File: src/rtl/mux_scan_seq_pkg.sv
// Shared types and defaults for the mux select scan sequencer.
package mux_scan_pkg;

   localparam int NUM_LEVELS_DEF = 5;
   localparam int WIDTH_DEF      = 2 ** (NUM_LEVELS_DEF - 1);
   localparam int SEL_W_DEF      = NUM_LEVELS_DEF - 1;

   typedef enum logic [1:0] {
      IDLE   = 2'd0,
      SETTLE = 2'd1,
      SAMPLE = 2'd2,
      DONE   = 2'd3
   } scan_state_t;

   // Settle counter width; a zero-cycle settle still gets a 1-bit counter.
   function automatic int cnt_width(input int settle_cycles);
      return (settle_cycles < 1) ? 1 : $clog2(settle_cycles + 1);
   endfunction

endpackage

File: src/rtl/mux_scan_seq_if.sv
// Control, mux feedback and result signals between the scan sequencer and its user.
interface mux_scan_seq_if
   import mux_scan_pkg::*;
#(
   parameter int WIDTH = WIDTH_DEF,
   parameter int SEL_W = SEL_W_DEF
);

   logic             start;
   logic             cont;
   logic             abort;
   logic             mux_out;
   logic [SEL_W-1:0] sel;
   logic             busy;
   logic [WIDTH-1:0] data_out;
   logic             valid;

   modport master (
      output start, cont, abort, mux_out,
      input  sel, busy, data_out, valid
   );

   modport slave (
      input  start, cont, abort, mux_out,
      output sel, busy, data_out, valid
   );

endinterface

File: src/rtl/mux_scan_seq_settle_timer.sv
// Per-channel settle timer: counts up from a load, flags the last settle cycle.
module settle_timer
   import mux_scan_pkg::*;
#(
   parameter int SETTLE_CYCLES = 1
) (
   input  logic clk,
   input  logic rst_n,
   input  logic load,
   input  logic en,
   output logic tc
);

   localparam int CW = cnt_width(SETTLE_CYCLES);
   localparam logic [CW-1:0] TC_VAL = CW'((SETTLE_CYCLES > 0) ? SETTLE_CYCLES - 1 : 0);

   logic [CW-1:0] cnt;

   // Load clears the count; enable advances it while the channel settles.
   always_ff @(posedge clk or negedge rst_n) begin
      if (!rst_n) begin
         cnt <= '0;
      end else if (load) begin
         cnt <= '0;
      end else if (en) begin
         cnt <= cnt + CW'(1);
      end
   end

   assign tc = (cnt == TC_VAL);

endmodule

File: src/rtl/mux_scan_seq.sv
// Select sequencer: walks sel across every mux channel, samples mux_out after
// a settle delay and delivers the assembled word with a one-cycle valid.
//
// state  | meaning
// IDLE   | waiting for start
// SETTLE | sel just changed, letting the mux output settle
// SAMPLE | capture mux_out into bit sel, then advance or finish
// DONE   | publish the captured word, restart if continuous
module mux_scan_seq
   import mux_scan_pkg::*;
#(
   parameter int NUM_LEVELS    = NUM_LEVELS_DEF,
   parameter int WIDTH         = 2 ** (NUM_LEVELS - 1),
   parameter int SEL_W         = NUM_LEVELS - 1,
   parameter int SETTLE_CYCLES = 1
) (
   input  logic           clk,
   input  logic           rst_n,
   mux_scan_seq_if.slave  bus
);

   // With no settle time a channel goes straight to sampling.
   localparam scan_state_t FIRST = (SETTLE_CYCLES == 0) ? SAMPLE : SETTLE;
   localparam logic [SEL_W-1:0] SEL_LAST = SEL_W'(WIDTH - 1);

   scan_state_t      state;
   logic [WIDTH-1:0] capture;
   logic             tmr_load;
   logic             tmr_en;
   logic             tmr_tc;

   assign tmr_en   = (state == SETTLE);
   assign tmr_load = (state != SETTLE);

   settle_timer #(
      .SETTLE_CYCLES (SETTLE_CYCLES)
   ) u_settle_timer (
      .clk   (clk),
      .rst_n (rst_n),
      .load  (tmr_load),
      .en    (tmr_en),
      .tc    (tmr_tc)
   );

   // Scan FSM with sel counter, capture register and registered outputs.
   always_ff @(posedge clk or negedge rst_n) begin
      if (!rst_n) begin
         state        <= IDLE;
         bus.sel      <= '0;
         bus.busy     <= 1'b0;
         bus.data_out <= '0;
         bus.valid    <= 1'b0;
         capture      <= '0;
      end else begin
         bus.valid <= 1'b0;
         if (bus.abort) begin
            // Abort wins everywhere; any partial word is thrown away.
            state    <= IDLE;
            bus.sel  <= '0;
            bus.busy <= 1'b0;
            capture  <= '0;
         end else begin
            case (state)
               IDLE: begin
                  if (bus.start) begin
                     bus.sel  <= '0;
                     capture  <= '0;
                     bus.busy <= 1'b1;
                     state    <= FIRST;
                  end
               end
               SETTLE: begin
                  if (tmr_tc) begin
                     state <= SAMPLE;
                  end
               end
               SAMPLE: begin
                  capture[bus.sel] <= bus.mux_out;
                  if (bus.sel == SEL_LAST) begin
                     state <= DONE;
                  end else begin
                     bus.sel <= bus.sel + SEL_W'(1);
                     state   <= FIRST;
                  end
               end
               DONE: begin
                  bus.data_out <= capture;
                  bus.valid    <= 1'b1;
                  if (bus.cont) begin
                     bus.sel <= '0;
                     capture <= '0;
                     state   <= FIRST;
                  end else begin
                     bus.busy <= 1'b0;
                     state    <= IDLE;
                  end
               end
               default: begin
                  state    <= IDLE;
                  bus.busy <= 1'b0;
               end
            endcase
         end
      end
   end

endmodule

File: src/flat_wrapper.sv
// flat-port wrapper written by rule: the top's interface ports become plain ports
module mux_scan_seq_flat import mux_scan_pkg::*;
#(
   parameter int NUM_LEVELS    = NUM_LEVELS_DEF,
   parameter int WIDTH         = 2 ** (NUM_LEVELS - 1),
   parameter int SEL_W         = NUM_LEVELS - 1,
   parameter int SETTLE_CYCLES = 1
)
  (clk, rst_n, bus_start, bus_cont, bus_abort, bus_mux_out, bus_sel, bus_busy, bus_data_out, bus_valid);
  mux_scan_seq_if #(.WIDTH(WIDTH), .SEL_W(SEL_W)) bus_i ();
  input  logic clk;
  input  logic rst_n;
  input wire logic [$bits(bus_i.start)-1:0] bus_start;
  input wire logic [$bits(bus_i.cont)-1:0] bus_cont;
  input wire logic [$bits(bus_i.abort)-1:0] bus_abort;
  input wire logic [$bits(bus_i.mux_out)-1:0] bus_mux_out;
  output wire logic [$bits(bus_i.sel)-1:0] bus_sel;
  output wire logic [$bits(bus_i.busy)-1:0] bus_busy;
  output wire logic [$bits(bus_i.data_out)-1:0] bus_data_out;
  output wire logic [$bits(bus_i.valid)-1:0] bus_valid;
  assign bus_i.start = bus_start;
  assign bus_i.cont = bus_cont;
  assign bus_i.abort = bus_abort;
  assign bus_i.mux_out = bus_mux_out;
  assign bus_sel = bus_i.sel;
  assign bus_busy = bus_i.busy;
  assign bus_data_out = bus_i.data_out;
  assign bus_valid = bus_i.valid;
  mux_scan_seq #(.NUM_LEVELS(NUM_LEVELS), .WIDTH(WIDTH), .SEL_W(SEL_W), .SETTLE_CYCLES(SETTLE_CYCLES)) u_core (.clk(clk), .rst_n(rst_n), .bus(bus_i));
endmodule
File: config.mk
export PLATFORM = ihp-sg13g2
export DESIGN_NAME = mux_scan_seq_flat
export DESIGN_NICKNAME = d
export VERILOG_FILES = /design/src/rtl/mux_scan_seq_pkg.sv /design/src/rtl/mux_scan_seq_if.sv /design/src/rtl/mux_scan_seq_settle_timer.sv /design/src/rtl/mux_scan_seq.sv /design/src/flat_wrapper.sv
export SDC_FILE = /design/constraint.sdc
export NUM_CORES = 1
export LEC_CHECK = 0
export ABC_CLOCK_PERIOD_IN_PS = 1200
export BUFFER_PORTS_ARGS = -buffer_cell sg13g2_buf_2
export CAP_MARGIN = 20
export CORE_MARGIN = 25
export CORE_UTILIZATION = 57
export CTS_CLUSTER_DIAMETER = 30
export DETAILED_ROUTE_END_ITERATION = 8
export GPL_ROUTABILITY_DRIVEN = 0
export PLACE_DENSITY = 0.89
export RECOVER_POWER = 25
export SYNTH_ARGS = -nofsm -noshare
export SYNTH_HDL_FRONTEND = slang
export SYNTH_SLANG_ARGS = --single-unit
File: constraint.sdc
create_clock -name clk -period 1.2 [get_ports clk]
set_clock_uncertainty 0.1 [all_clocks]
set_input_delay 0.18 -clock clk [delete_from_list [all_inputs] [get_ports clk]]
set_output_delay 0.18 -clock clk [all_outputs]
set_load 0.1 [all_outputs]
* Word level (Yosys, flattened, before mapping) *
Index checks and enable logic that the tools add are counted.

cells by class
  reduce and logical (&&, ||, !) cells = 10
  divide/modulo/power cells = 0
  $mul = 0
  shifts and indexed selects = 0
  eq/ne operators = 10
  add/sub/neg operators = 2
  magnitude comparators = 2
  bitwise operators = 1
  mux-type cells = 26

operator list
  cell                 count
  $mux 16              3
  $pmux 16 s3          1
  $bwmux 16            1
  $mux 4               4
  $ne 3x3->1 const B   5
  $pmux 4 s3           1
  $mux 1               9
  $mux 2               4
  $pmux 2 s4           1
  $reduce_and 3->1     2
  $lt 4x5->1 const B   1
  $add 4x1->4 const B  1
  $demux 1 s4          1
  $eq 2x2->1 const B   2
  $eq 4x4->1 const B   1
  $ge 4x1->1 const B   1
  $reduce_and 2->1     2
  $reduce_and 4->1     1
  $reduce_bool 4->1    1
  $reduce_bool 3->1    1
  $eq 2x1->1 const B   1
  $logic_not 2->1      1
  $ne 2x1->1 const B   1
  $pmux 1 s2           1
  other kinds (4)      4

word-level totals
  bits in latches = 0
  flip-flop bits (word level) = 41
  bits in writable memories = 0
  memories kept = 0
  memory bits (read-only) = 0
  output and inout port bits = 22

* Depth between registers and ports, before layout *
Gate-level depths: netlist of the first run.

  word-level depth = 7
  mapped depth = 6
  gate-level depth less buffers = 4

* Hierarchy *
Synthesis of the first run repeated with hierarchy kept, for this count alone.

unflattened totals
  cells, all modules = 215
  area, all modules = 3547.2 µm²

modules (own cells, without submodules)
  module        area each (µm²)  sequential area each (µm²)  cells each  times used
  mux_scan_seq  3470.9           1959.6                      211         1
  settle_timer  76.2             49.0                        4           1

* Worst setup path after synthesis of the first run *
OpenSTA, ideal clock, no wires.

  path kind = reg2reg
  start point = register u_core.bus.sel[2] (netlist name)
  end point = register u_core.state[1]
  path buffers = 1
  arrival = 1.047 ns
  library setup time = 0.119 ns
  setup slack = -0.066 ns
  required time = 0.981 ns
  cell stages (with the launch flop) = 6
  clock period less this slack = 1.266 ns
  cells stage by stage = dfrbpq_1 -> and2_1 -> buf_8 -> nand2_1 -> o21ai_1 -> nor2b_1

on the way
  cells in the longest elaborated chain, start to end = 4

RTL lines
  item                  line                text
  $eq 4x4->1            mux_scan_seq.sv:79  if (bus.sel == SEL_LAST) begin
  $mux 2                mux_scan_seq.sv:79
  $pmux 2 s4            mux_scan_seq.sv:63  case (state)
  $mux 2                mux_scan_seq.sv:56  if (bus.abort) begin
  to (signal assigned)  mux_scan_seq.sv:58  state <= IDLE;
  to (signal assigned)  mux_scan_seq.sv:80  state <= DONE;
  to (signal assigned)  mux_scan_seq.sv:83  state <= FIRST;
  to (decl)             mux_scan_seq.sv:26  scan_state_t state;

Every way passes these cells.
A chain may end at the register's enable or synchronous reset.

* Worst setup path after layout of the first run *
  start point = register u_core.state[1]
  end point = register u_core.capture[10]

on the way
  cells in the longest elaborated chain, start to end = 3
  elaborated cells between the ends (all ways) = 9
  classes of those cells = eq/ne: 4; mux: 2; reduce/logical: 3

RTL lines
  item                                                          line                text
  from (signal assigned)                                        mux_scan_seq.sv:48  state <= IDLE;
  from (signal assigned)                                        mux_scan_seq.sv:58
  from (signal assigned)                                        mux_scan_seq.sv:69  state <= FIRST;
  $eq 2x2->1 or $logic_not 2->1 (tied branches)                 mux_scan_seq.sv:63
  $ne 3x3->1 (no source line), or another cell as far along     --
  $reduce_and 3->1 (no source line) or $mux 16 (tied branches)  --
  to (signal, indexed assignment)                               mux_scan_seq.sv:78  capture[bus.sel] <= bus.mux_out;
  to (decl)                                                     mux_scan_seq.sv:27  logic [WIDTH-1:0] capture;

Parallel ways exist; a longest one is shown, timed or not.

==> summary.md, run 1 <==
| Metric | Value |
|---|---|
| Reg2Reg Depth | 5 |
| Metal4 Wirelength | 234 um |
| Post-synth cell types | 22 |
| FF-to-FF setup slack | 80 ps |
| Worst Setup Path Type | reg -> reg |
| Unrepaired setup endpoints after global routing | false |
| Vias | 1,553 |
| Via density | 5.838 |
| Total gr overflow | 0 |
| Hold Startpoint | bus_abort |
| Status | completed |
| Highest-count cells in the layout ignoring fill and taps | 37 x dfrbpq_1, 36 x nand2_1, 35 x o21ai_1 |
| Initial DRC Count | 121 |
| Total Routing Usage GR | 4.757% |
| Critical Path End Type | register |
| Max-fanout violation count | 0 |
| Yosys warnings | 1 |
| Pwr/cell area | 649.7 nW/um2 |
| Slew Viols, Final | 0 |
| Resized cells post-CTS | 0 |
| CTS tree | built |
| Worst slew pin tran | 222.5 ps |
| DRT Metal2 WL | 2982 um |
| Area growth syn-to-layout | 11.35% |
| Cts hold-fix bufs | 0 |
| Final Setup Violations | 0 |
| Clk sink count | 41 |
| Clk root buf | buf_4 |
| Worst-path clk slew | 40 ps |
| Core Region | 5951 um2 |
| H-tree Lvls | 3 |
| Synth Register Bits | 41 |
| Crit path DAT | 1110 ps |
| First-pass GRT wire length | 9100 um |
| Tapcell Cnt | 0 |
| Metal3 wire length | 2407 um |
| Leakage | 0.1466 uW |
| Final Hold Vio Count | 0 |
| Detailed Route WL | 5624 um |
| Crit share post-route | 93.40% |
| Setup TNS | 0 ps |
| Sequential-to-total area share from yosys stat | 55.57% |
| N_diodes | 0 |
| Die height | 129.6 um |
| Syn Nets | 216 |
| Die W | 129.6 um |
| Worst Hold Depth | 2 |
| Die area | 16,800 um2 |
| Slowest Stage Delay on Critical Path | 270 ps |
| Antenna violations before repair | 0 |
| I/O Pins | 28 |
| CP Launch Type | register |
| Maximum vdd drop | 4049 uV |
| Clk Latency, worst-skew pair | 230 ps |
| # rows | 20 |
| Vias in the first global route | 1,467 |
| Mean post-synth cell area | 17.21 um2 |
| Commonest non-fill, non-tap cell in the layout | dfrbpq_1 |
| Design Area, Final | 4024 um2 |
| Fin nets | 267 |
| Critical R2R Launch | u_core.state[1] |
| Minimum clock period | 1121 ps |
| Largest net degree at the start of global routing | 9 |
| Worst Hold End | u_core.bus.busy |
| Slowest-stage cell, CP | dfrbpq_1 |
| Max clock buf depth | 2 |
| Post-DP HPWL | 4343 um |
| Share of cells above drive strength 1 | 24.06% |
| Worst-path cell chain | nand2b_2 -> nor2_2 -> buf_1 -> nand4_1 -> o21ai_1 |
| Mapped cell area | 3614 um2 |
| CP Max Fanout | 8 |
| TritonCTS Buffers | 9 |
| Hold crit path type | in -> reg |
| Placement Cell Area | 3876 um2 |
| DR pass1 iterations | 4 |
| IO buf count | 27 |
| DRC | 0 |
| Max-slew headroom | 91.12% |
| Syn Inst Count | 210 |
| Post-CTS Setup Bufs | 0 |
| Critical R2R Capture | u_core.capture[10] |
| Wire length per cell | 21.14 um |
| Initial core utilization | 60.73% |
| Routed Antenna Nets | 0 |
| MaxCap Viol Count | 0 |
| FMAX | 892.3 MHz |
| CP Data Required Time | 1190 ps |
==> worst max-delay path, delay by kind of cell (launching register included) <==
kind | cells | cell delay [ps]
AO/OA/AOI/OAI | 1 | 60
AND/OR/NAND/NOR | 3 | 370
buffers and inverters | 1 | 190
flip-flops | 1 | 270
==> per-stage QoR <==
stage | hold WS, ps | setup WS [ps] | total power [uW] | utilization [%] | cells
2_1_floorplan | 132.7 | 127.6 | 2004 | - | 210
3_3_place_gp | 172.1 | 148.1 | 2044 | 64.88 | 248
3_5_place_dp | 176.4 | 86.19 | 2048 | 65.12 | 250
4_1_cts | 17.89 | 88.63 | 2633 | 67.96 | 266
5_1_grt | 6.971 | 20.47 | 2707 | 67.62 | 266
6_report | 24.04 | 79.26 | 2615 | 67.62 | 266
==> layer usage <==
metal	global-route usage (%)	up-vias	part of all wire, %
Metal5	0	-	0
Metal3	7.047	46	43
Metal2	12.62	666	53
Metal4	0	0	4.2
Metal1	-	841	-
==> synth_stat cells <==
| master | number | area share (%) |
|---|---|---|
| a21o_2 | 1 | 0.40 |
| nand4_1 | 16 | 4.8 |
| a21o_1 | 1 | 0.35 |
| nor2b_2 | 4 | 1.4 |
| nor2_2 | 3 | 0.90 |
| nor3_1 | 1 | 0.25 |
| nand2_1 | 36 | 7.2 |
| and2_1 | 3 | 0.75 |
| buf_4 | 1 | 0.40 |
| o21ai_1 | 35 | 8.8 |
| nor2_1 | 3 | 0.60 |
| dfrbpq_1 | 41 | 56 |
| a21oi_2 | 10 | 4.0 |
| buf_8 | 6 | 3.9 |
| buf_1 | 1 | 0.20 |
| nand2b_2 | 1 | 0.40 |
| a21oi_1 | 12 | 3.0 |
| inv_1 | 21 | 3.2 |
| nand2b_1 | 3 | 0.75 |
| buf_2 | 5 | 1.3 |
| nor2b_1 | 3 | 0.75 |
| nand3b_1 | 3 | 1.1 |
==> cell type report <==
class / instances / area, um2
Timing Repair Buffer: 53 / 442.7
Multi-Input combinational cell: 135 / 1283
Sequential cell: 41 / 2016
Fill cell: 264 / 1927
Clock inverter: 7 / 38.10
Clock buffer: 9 / 130.6
Inverter: 21 / 114.3
==> where the power goes <==
group	internal [uW]	switching, uW
Clock	292	301
Combinational	48.4	100
Sequential	1860	9.29
==> flip-flops by register name, indices dropped and copies added (netlist names) <==
name and cells:
u_core.bus.data_out 16, u_core.capture 16, u_core.bus.sel 4, u_core.state 2, u_core.bus.busy 1, u_core.bus.valid 1, u_core.u_settle_timer.cnt 1
==> kinds of logic (layout without fill, tap and decap cells) <==
kind of cell / count (synthesis) / after routing / synth area share (%)
AND/OR/NAND/NOR: 76 / 76 / 18.93
AO/OA/AOI/OAI: 59 / 59 / 16.57
flip-flops: 41 / 41 / 55.57
buffers and inverters: 34 / 90 / 8.936
==> how the worst max path moves through the flow <==
stage / startpoint / endpoint / cells past startpoint
after global placement: u_core.state[1] / u_core.capture[5] / 5
final: u_core.state[1] / u_core.capture[10] / 5
after CTS: u_core.state[1] / u_core.capture[3] / 5
after global routing: u_core.state[1] / u_core.capture[6] / 5
after detailed placement: bus_abort / u_core.bus.data_out[11] / 7
after floorplan: u_core.bus.sel[2] / u_core.state[1] / 5
(Power assumes the default switching activity.)
==> run 2: changes to the inputs <==
--- a/config.mk
+++ b/config.mk
@@ -6,12 +6,12 @@
 export NUM_CORES = 1
 export LEC_CHECK = 0
 export ABC_CLOCK_PERIOD_IN_PS = 1200
-export BUFFER_PORTS_ARGS = -buffer_cell sg13g2_buf_2
 export CAP_MARGIN = 20
 export CORE_MARGIN = 25
-export CORE_UTILIZATION = 57
+export CORE_UTILIZATION = 61
 export CTS_CLUSTER_DIAMETER = 30
 export DETAILED_ROUTE_END_ITERATION = 8
+export DONT_BUFFER_PORTS = 1
 export GPL_ROUTABILITY_DRIVEN = 0
 export PLACE_DENSITY = 0.89
 export RECOVER_POWER = 25
==> run 2 against run 1 <==
  * The run now ends with fanout limit unresolved
  * Worst hold slack improved by 7.5 ps
  * Via count decreased by 1.5%
  * Total power decreased by 0.25%
  * Core utilization increased by 4.5 points
  * Cell area decreased by 1.8%
  * Sequential share of layout area increased by 0.90 points
  * Fmax decreased by 0.40%
  * Non-clock buffer count decreased by 11
  * Critical path depth unchanged
  * Global-route usage increased by 0.28 points
  * Critical path type unchanged
==> summary.md, run 2 (synthesis gave the netlist of run 1 again) <==
| Metric | Value |
|---|---|
| Initial core utilization | 65.94% (+5.2 points) |
| Initial DRC Count | 147 (+21%) |
| Detailed Route WL | 5638 um (+0.25%) |
| Crit path DAT | 1120 ps (about the same) |
| Worst Hold End | u_core.state[0] |
| Vias in the first global route | 1,457 (-0.68%) |
| Placement Cell Area | 3712 um2 (-4.2%) |
| N_diodes | 0 (unchanged) |
| CP Launch Type | register |
| Worst-path clk slew | 40 ps (about the same) |
| Total gr overflow | 0 (unchanged) |
| Hold crit path type | in -> reg |
| Largest net degree at the start of global routing | 42 (+33) |
| Wire length per cell | 22.11 um (+4.6%) |
| H-tree Lvls | 3 (unchanged) |
| Worst slew pin tran | 527.2 ps (+304.6 ps) |
| Tapcell Cnt | 0 (unchanged) |
| Crit share post-route | 93.77% (+0.37 points) |
| Clk sink count | 41 (unchanged) |
| Commonest non-fill, non-tap cell in the layout | dfrbpq_1 |
| Setup TNS | 0 ps (unchanged) |
| DRC | 0 (unchanged) |
| FF-to-FF setup slack | 70 ps (about the same) |
| Pwr/cell area | 659.7 nW/um2 (+1.5%) |
| CTS tree | built |
| Critical Path End Type | register |
| Max clock buf depth | 2 (unchanged) |
| Max-slew headroom | 78.98% (-12 points) |
| Fin nets | 256 (-4.1%) |
| Vias | 1,530 (-1.5%) |
| Post-DP HPWL | 4103 um (-5.5%) |
| Max-fanout violation count | 1 (+1) |
| Critical R2R Capture | u_core.capture[9] |
| Via density | 6.000 (+2.8%) |
| Maximum vdd drop | 5205 uV (+29%) |
| Highest-count cells in the layout ignoring fill and taps | 37 x dfrbpq_1, 36 x nand2_1, 35 x o21ai_1 |
| Clk Latency, worst-skew pair | 220 ps (about the same) |
| Area growth syn-to-layout | 9.388% |
| # rows | 19 (-5.0%) |
| Reg2Reg Depth | 5 (unchanged) |
| Die W | 127.0 um (-2.0%) |
| FMAX | 888.7 MHz (-0.40%) |
| Routed Antenna Nets | 0 (unchanged) |
| Status | complete, but fails checks |
| Hold Startpoint | bus_start |
| First-pass GRT wire length | 9021 um (-0.87%) |
| Failing checks | fanout limit |
| IO buf count | 0 (-100%) |
| Unrepaired setup endpoints after global routing | false |
| Slew Viols, Final | 0 (unchanged) |
| Share of cells above drive strength 1 | 23.14% (-0.92 points) |
| Critical R2R Launch | u_core.state[1] |
| Core Region | 5481 um2 (-7.9%) |
| DR pass1 iterations | 4 (unchanged) |
| Design Area, Final | 3954 um2 (-1.8%) |
| MaxCap Viol Count | 0 (unchanged) |
| Clk root buf | buf_4 |
| CP Data Required Time | 1190 ps (about the same) |
| Worst Hold Depth | 2 (unchanged) |
| Biggest regs | u_core.bus.data_out x16, u_core.capture x16, u_core.bus.sel x4 |
| Die height | 127.0 um (-2.0%) |
| Worst Setup Path Type | reg -> reg |
| TritonCTS Buffers | 9 (unchanged) |
| I/O Pins | 28 (unchanged) |
| CP Max Fanout | 8 (unchanged) |
| Minimum clock period | 1125 ps (+4.486 ps) |
| Total Routing Usage GR | 5.039% (+0.28 points) |
| Leakage | 0.1195 uW (-18%) |
| Antenna violations before repair | 0 (unchanged) |
| Final Hold Vio Count | 0 (unchanged) |
| Final Setup Violations | 0 (unchanged) |
| Die area | 16,120 um2 (-4.1%) |
-- run 2: what timing repair did --
item / CTS / global route
setup buffers: 0 / 2
hold buffers: 2 / 1
hold endpoints to repair: 56 / 41
endpoints found under the setup margin: 0 / 7
gates resized for setup: 0 / 1
-- run 2: how the worst max path moves through the flow --
stage	from	to	slack [ps]	cells after the start
2_1_floorplan	u_core.bus.sel[2]	u_core.state[1]	130	5
3_3_place_gp	u_core.state[1]	u_core.capture[7]	140	5
3_5_place_dp	u_core.state[1]	u_core.capture[6]	80	5
4_1_cts	u_core.state[1]	u_core.capture[6]	30	5
5_1_grt	u_core.state[1]	u_core.capture[6]	20	5
6_report	u_core.state[1]	u_core.capture[9]	70	5
-- run 2: worst max-delay path, stage by stage (launching register included) --
cell      delay (ps)
dfrbpq_1         250
nor3_1           140
a21o_2           150
buf_1            200
a21oi_1           70
o21ai_1           90
-- run 2: report_power, final --
group / switching, uW / total (uW) / internal [uW]
Clock: 302 / 595 / 293
Combinational: 95.9 / 141 / 44.9
Sequential: 10.4 / 1870 / 1860
-- run 2: metrics by stage --
stage               total power [uW]  std cells  setup slack (ps)  hold WS (ps)  utilization [%]
finish                          2608        255             74.77         31.59            72.13
detailed placement              2009        232             83.45         142.4            67.73
global route                    2694        255             18.86         23.91            72.13
floorplan                       2004        210             127.6         132.7                -
global placement                2005        232             142.1         137.8            67.73
CTS                             2601        250             32.99        -27.35            71.40
-- run 2: per-layer routing --
| layer | GRT usage, % | part of all wire [%] | wire [um] |
|---|---|---|---|
| Metal3 | 7.337 | 43 | 2409 |
| Metal2 | 13.55 | 53 | 2960 |
| Metal5 | 0 | 0 | 0 |
| Metal4 | 0 | 4.8 | 268 |
-- run 2: layout make-up --
type / count / area, um2
clock buffers: 9 / 130.6
clock inverters: 7 / 38.10
fillers: 244 / 1528
inverters: 21 / 114.3
multi-input cells: 135 / 1283
flip-flops and latches: 41 / 2016
repair buffers: 42 / 372.0
==> run 3: changes to the inputs <==
--- a/config.mk
+++ b/config.mk
@@ -5,15 +5,14 @@
 export SDC_FILE = /design/constraint.sdc
 export NUM_CORES = 1
 export LEC_CHECK = 0
-export ABC_CLOCK_PERIOD_IN_PS = 1200
-export CAP_MARGIN = 20
+export ABC_CLOCK_PERIOD_IN_PS = 1400
 export CORE_MARGIN = 25
-export CORE_UTILIZATION = 61
+export CORE_UTILIZATION = 66
 export CTS_CLUSTER_DIAMETER = 30
 export DETAILED_ROUTE_END_ITERATION = 8
 export DONT_BUFFER_PORTS = 1
 export GPL_ROUTABILITY_DRIVEN = 0
-export PLACE_DENSITY = 0.89
+export PLACE_DENSITY = 0.94
 export RECOVER_POWER = 25
 export SYNTH_ARGS = -nofsm -noshare
 export SYNTH_HDL_FRONTEND = slang
==> constraint.sdc (replaced) <==
create_clock -name clk -period 1.4 [get_ports clk]
set_clock_uncertainty 0.1 [all_clocks]
set_input_delay 0.21 -clock clk [delete_from_list [all_inputs] [get_ports clk]]
set_output_delay 0.21 -clock clk [all_outputs]
set_load 0.1 [all_outputs]
==> run 3 against run 2 <==
  * The flow now finishes without violations
  * Worst setup slack better by 130 ps
  * Routed wire length up 11%
  * Total power down 14%
  * Critical endpoint is now bus_sel[0]
  * Largest cell class unchanged
  * Largest power group unchanged
==> summary.md, run 3 (synthesis gave the netlist of run 1 again) <==
| Metric | Value |
|---|---|
| Slowest-stage cell, CP | buf_1 |
| Placed cells | 231 (-0.43%) |
| Initial core utilization | 68.52% (+2.6 points) |
| Commonest non-fill, non-tap cell in the layout | dfrbpq_1 |
| Critical path startpoint | u_core.bus.sel[0] |
| Fin nets | 261 (+2.0%) |
| Metal4 Wirelength | 355 um (+32%) |
| Area growth syn-to-layout | 11.35% |
| Clk Latency, worst-skew pair | 230 ps (about the same) |
| Maximum vdd drop | 2623 uV (-50%) |
| Worst Setup Path Type | reg -> out |
| Total gr overflow | 0 (unchanged) |
| Max-slew headroom | 82.24% (+3.3 points) |
| Total Routing Usage GR | 5.561% (+0.52 points) |
| H-tree Lvls | 3 (unchanged) |
| Max-fanout violation count | 0 (-1) |
| Worst slew pin tran | 445.3 ps (-81.86 ps) |
| Highest-count cells in the layout ignoring fill and taps | 41 x dfrbpq_1, 36 x nand2_1, 35 x o21ai_1 |
| Slew Viols, Final | 0 (unchanged) |
| Clk root buf | buf_4 |
| Critical R2R Capture | u_core.bus.data_out[12] |
| Antenna violations before repair | 0 (unchanged) |
| DRT Metal2 WL | 3316 um (+12%) |
| Leakage | 0.1059 uW (-11%) |
| Post-CTS Setup Bufs | 0 (unchanged) |
| Critical Path End Type | output port |
| Tapcell Cnt | 0 (unchanged) |
| Initial DRC Count | 100 (-32%) |
| Worst-path clk slew | 40 ps (about the same) |
| Routed Antenna Nets | 0 (unchanged) |
| CP Max Fanout | 8 (unchanged) |
| Share of cells above drive strength 1 | 17.31% (-5.8 points) |
| # rows | 19 (unchanged) |
| Final Hold Vio Count | 0 (unchanged) |
| Pwr/cell area | 560.3 nW/um2 (-15%) |
| Seq pwr share | 71.2% (-0.6 points) |
| Unrepaired setup endpoints after global routing | false |
| Critical R2R Launch | u_core.state[1] |
| Metal3 wire length | 2603 um (+8.1%) |
| Vias | 1,663 (+8.7%) |
| Biggest regs | u_core.bus.data_out x16, u_core.capture x16, u_core.bus.sel x4 |
| Minimum clock period | 1199 ps |
| FF-to-FF setup slack | 210 ps (+140 ps) |
| Die height | 124 um (-2.3%) |
| Worst Hold Depth | 2 (unchanged) |
| Die W | 124 um (-2.3%) |
| Slowest Stage Delay on Critical Path | 390 ps (+140 ps) |
| CTS tree | built |
| TritonCTS Buffers | 9 (unchanged) |
| Vias in the first global route | 1,474 (+1.2%) |
| Clk pwr share | 22.9% (about the same) |
| Critical path endpoint | bus_sel[0] |
| Post-DP HPWL | 4175 um (+1.7%) |
| IO buf count | 0 (unchanged) |
| First-pass GRT wire length | 9439 um (+4.6%) |
| Final Setup Violations | 0 (unchanged) |
| Final Instance Count excl. Fillers | 260 (+2.0%) |
| Core Region | 5274 um2 (-3.8%) |
| Crit path DAT | 890 ps (-230 ps) |
| Crit share post-route | 85.63% |
| Max clock buf depth | 2 (unchanged) |
| Crit-path leading delay family | buffers and inverters |
| CP Depth | 1 (-4) |
| Setup TNS | 0 ps (unchanged) |
| Combinational fraction of design power | 5.9% (+0.5 points) |
| DR pass1 iterations | 4 (unchanged) |
| Sw frac | 16.04% (+0.39 points) |
| Reg2Reg Depth | 4 (-1) |
| N_diodes | 0 (unchanged) |
| P_int | 1893 uW (-14%) |
| Hold crit path type | in -> reg |
| DRC | 0 (unchanged) |
| Die area | 15,380 um2 (-4.6%) |
| Via density | 6.396 (+6.6%) |
| Largest net degree at the start of global routing | 23 (-45%) |
| Net Switching | 361.7 uW (-11%) |
| Detailed Route WL | 6277 um (+11%) |
| Status | completed |
| FMAX | 834.2 MHz |
| CP Data Required Time | 1090 ps (-100 ps) |
| Design Area, Final | 4024 um2 (+1.8%) |
| Placement Cell Area | 3698 um2 (-0.39%) |
| MaxCap Viol Count | 0 (unchanged) |
| Worst-path cell chain | buf_1 |
| I/O Pins | 28 (unchanged) |
| Clk sink count | 41 (unchanged) |
| Wire length per cell | 24.14 um (+9.2%) |
| WP buf/inv | 1 (unchanged) |
| Finished Core Util | 76.30% (+4.2 points) |
| CP Launch Type | register |
[run 3: cell types whose count changed in the layout (fill, tap and decap cells not counted), sizes merged]
cell / delta
dlygate4sd3: +5
[run 3: layer usage]
layer	share of wire (%)	global-route usage [%]	up-vias
Metal1	-	-	833
Metal2	53	14.99	760
Metal3	41	7.983	68
Metal4	5.7	0.1192	2
Metal5	0.032	0	-
[run 3: power by group through the flow]
stage	sequential, uW	combinational [uW]	clock, uW
after floorplan	1640	75.3	0
after global placement	1620	94.6	0
after detailed placement	1630	98.0	0
after CTS	1600	128	522
after global routing	1600	145	570
final	1600	133	517
[run 3: stage by stage]
stage	hold slack, ps	setup WS, ps	power [uW]
final	50.09	201.2	2255
after global routing	48.14	131.1	2320
after CTS	46.56	183.1	2255
after detailed placement	171.5	257.9	1723
after global placement	169.5	309.4	1719
after floorplan	162.7	133.6	1717
[run 3: cell type report]
class,count,area (um2)
Clock inverter,7,38.10
Clock buffer,9,130.6
Multi-Input combinational cell,135,1283
Fill cell,206,1250
Inverter,21,114.3
Timing Repair Buffer,47,450.0
Sequential cell,41,2009
[run 3: worst min path at each step]
stage          startpoint               to  slack (ps)
6_report        bus_start  u_core.state[0]          50
2_1_floorplan   bus_abort  u_core.bus.busy         160
5_1_grt         bus_start  u_core.state[0]          50
4_1_cts         bus_start  u_core.state[0]          50
3_3_place_gp    bus_abort  u_core.state[1]         170
3_5_place_dp    bus_abort  u_core.state[1]         170
[run 3: timing repair]
action                                 4_1_cts  5_1_grt
endpoints found under the hold margin       25        0
resized for setup                            0        0
hold buffers                                 7        0
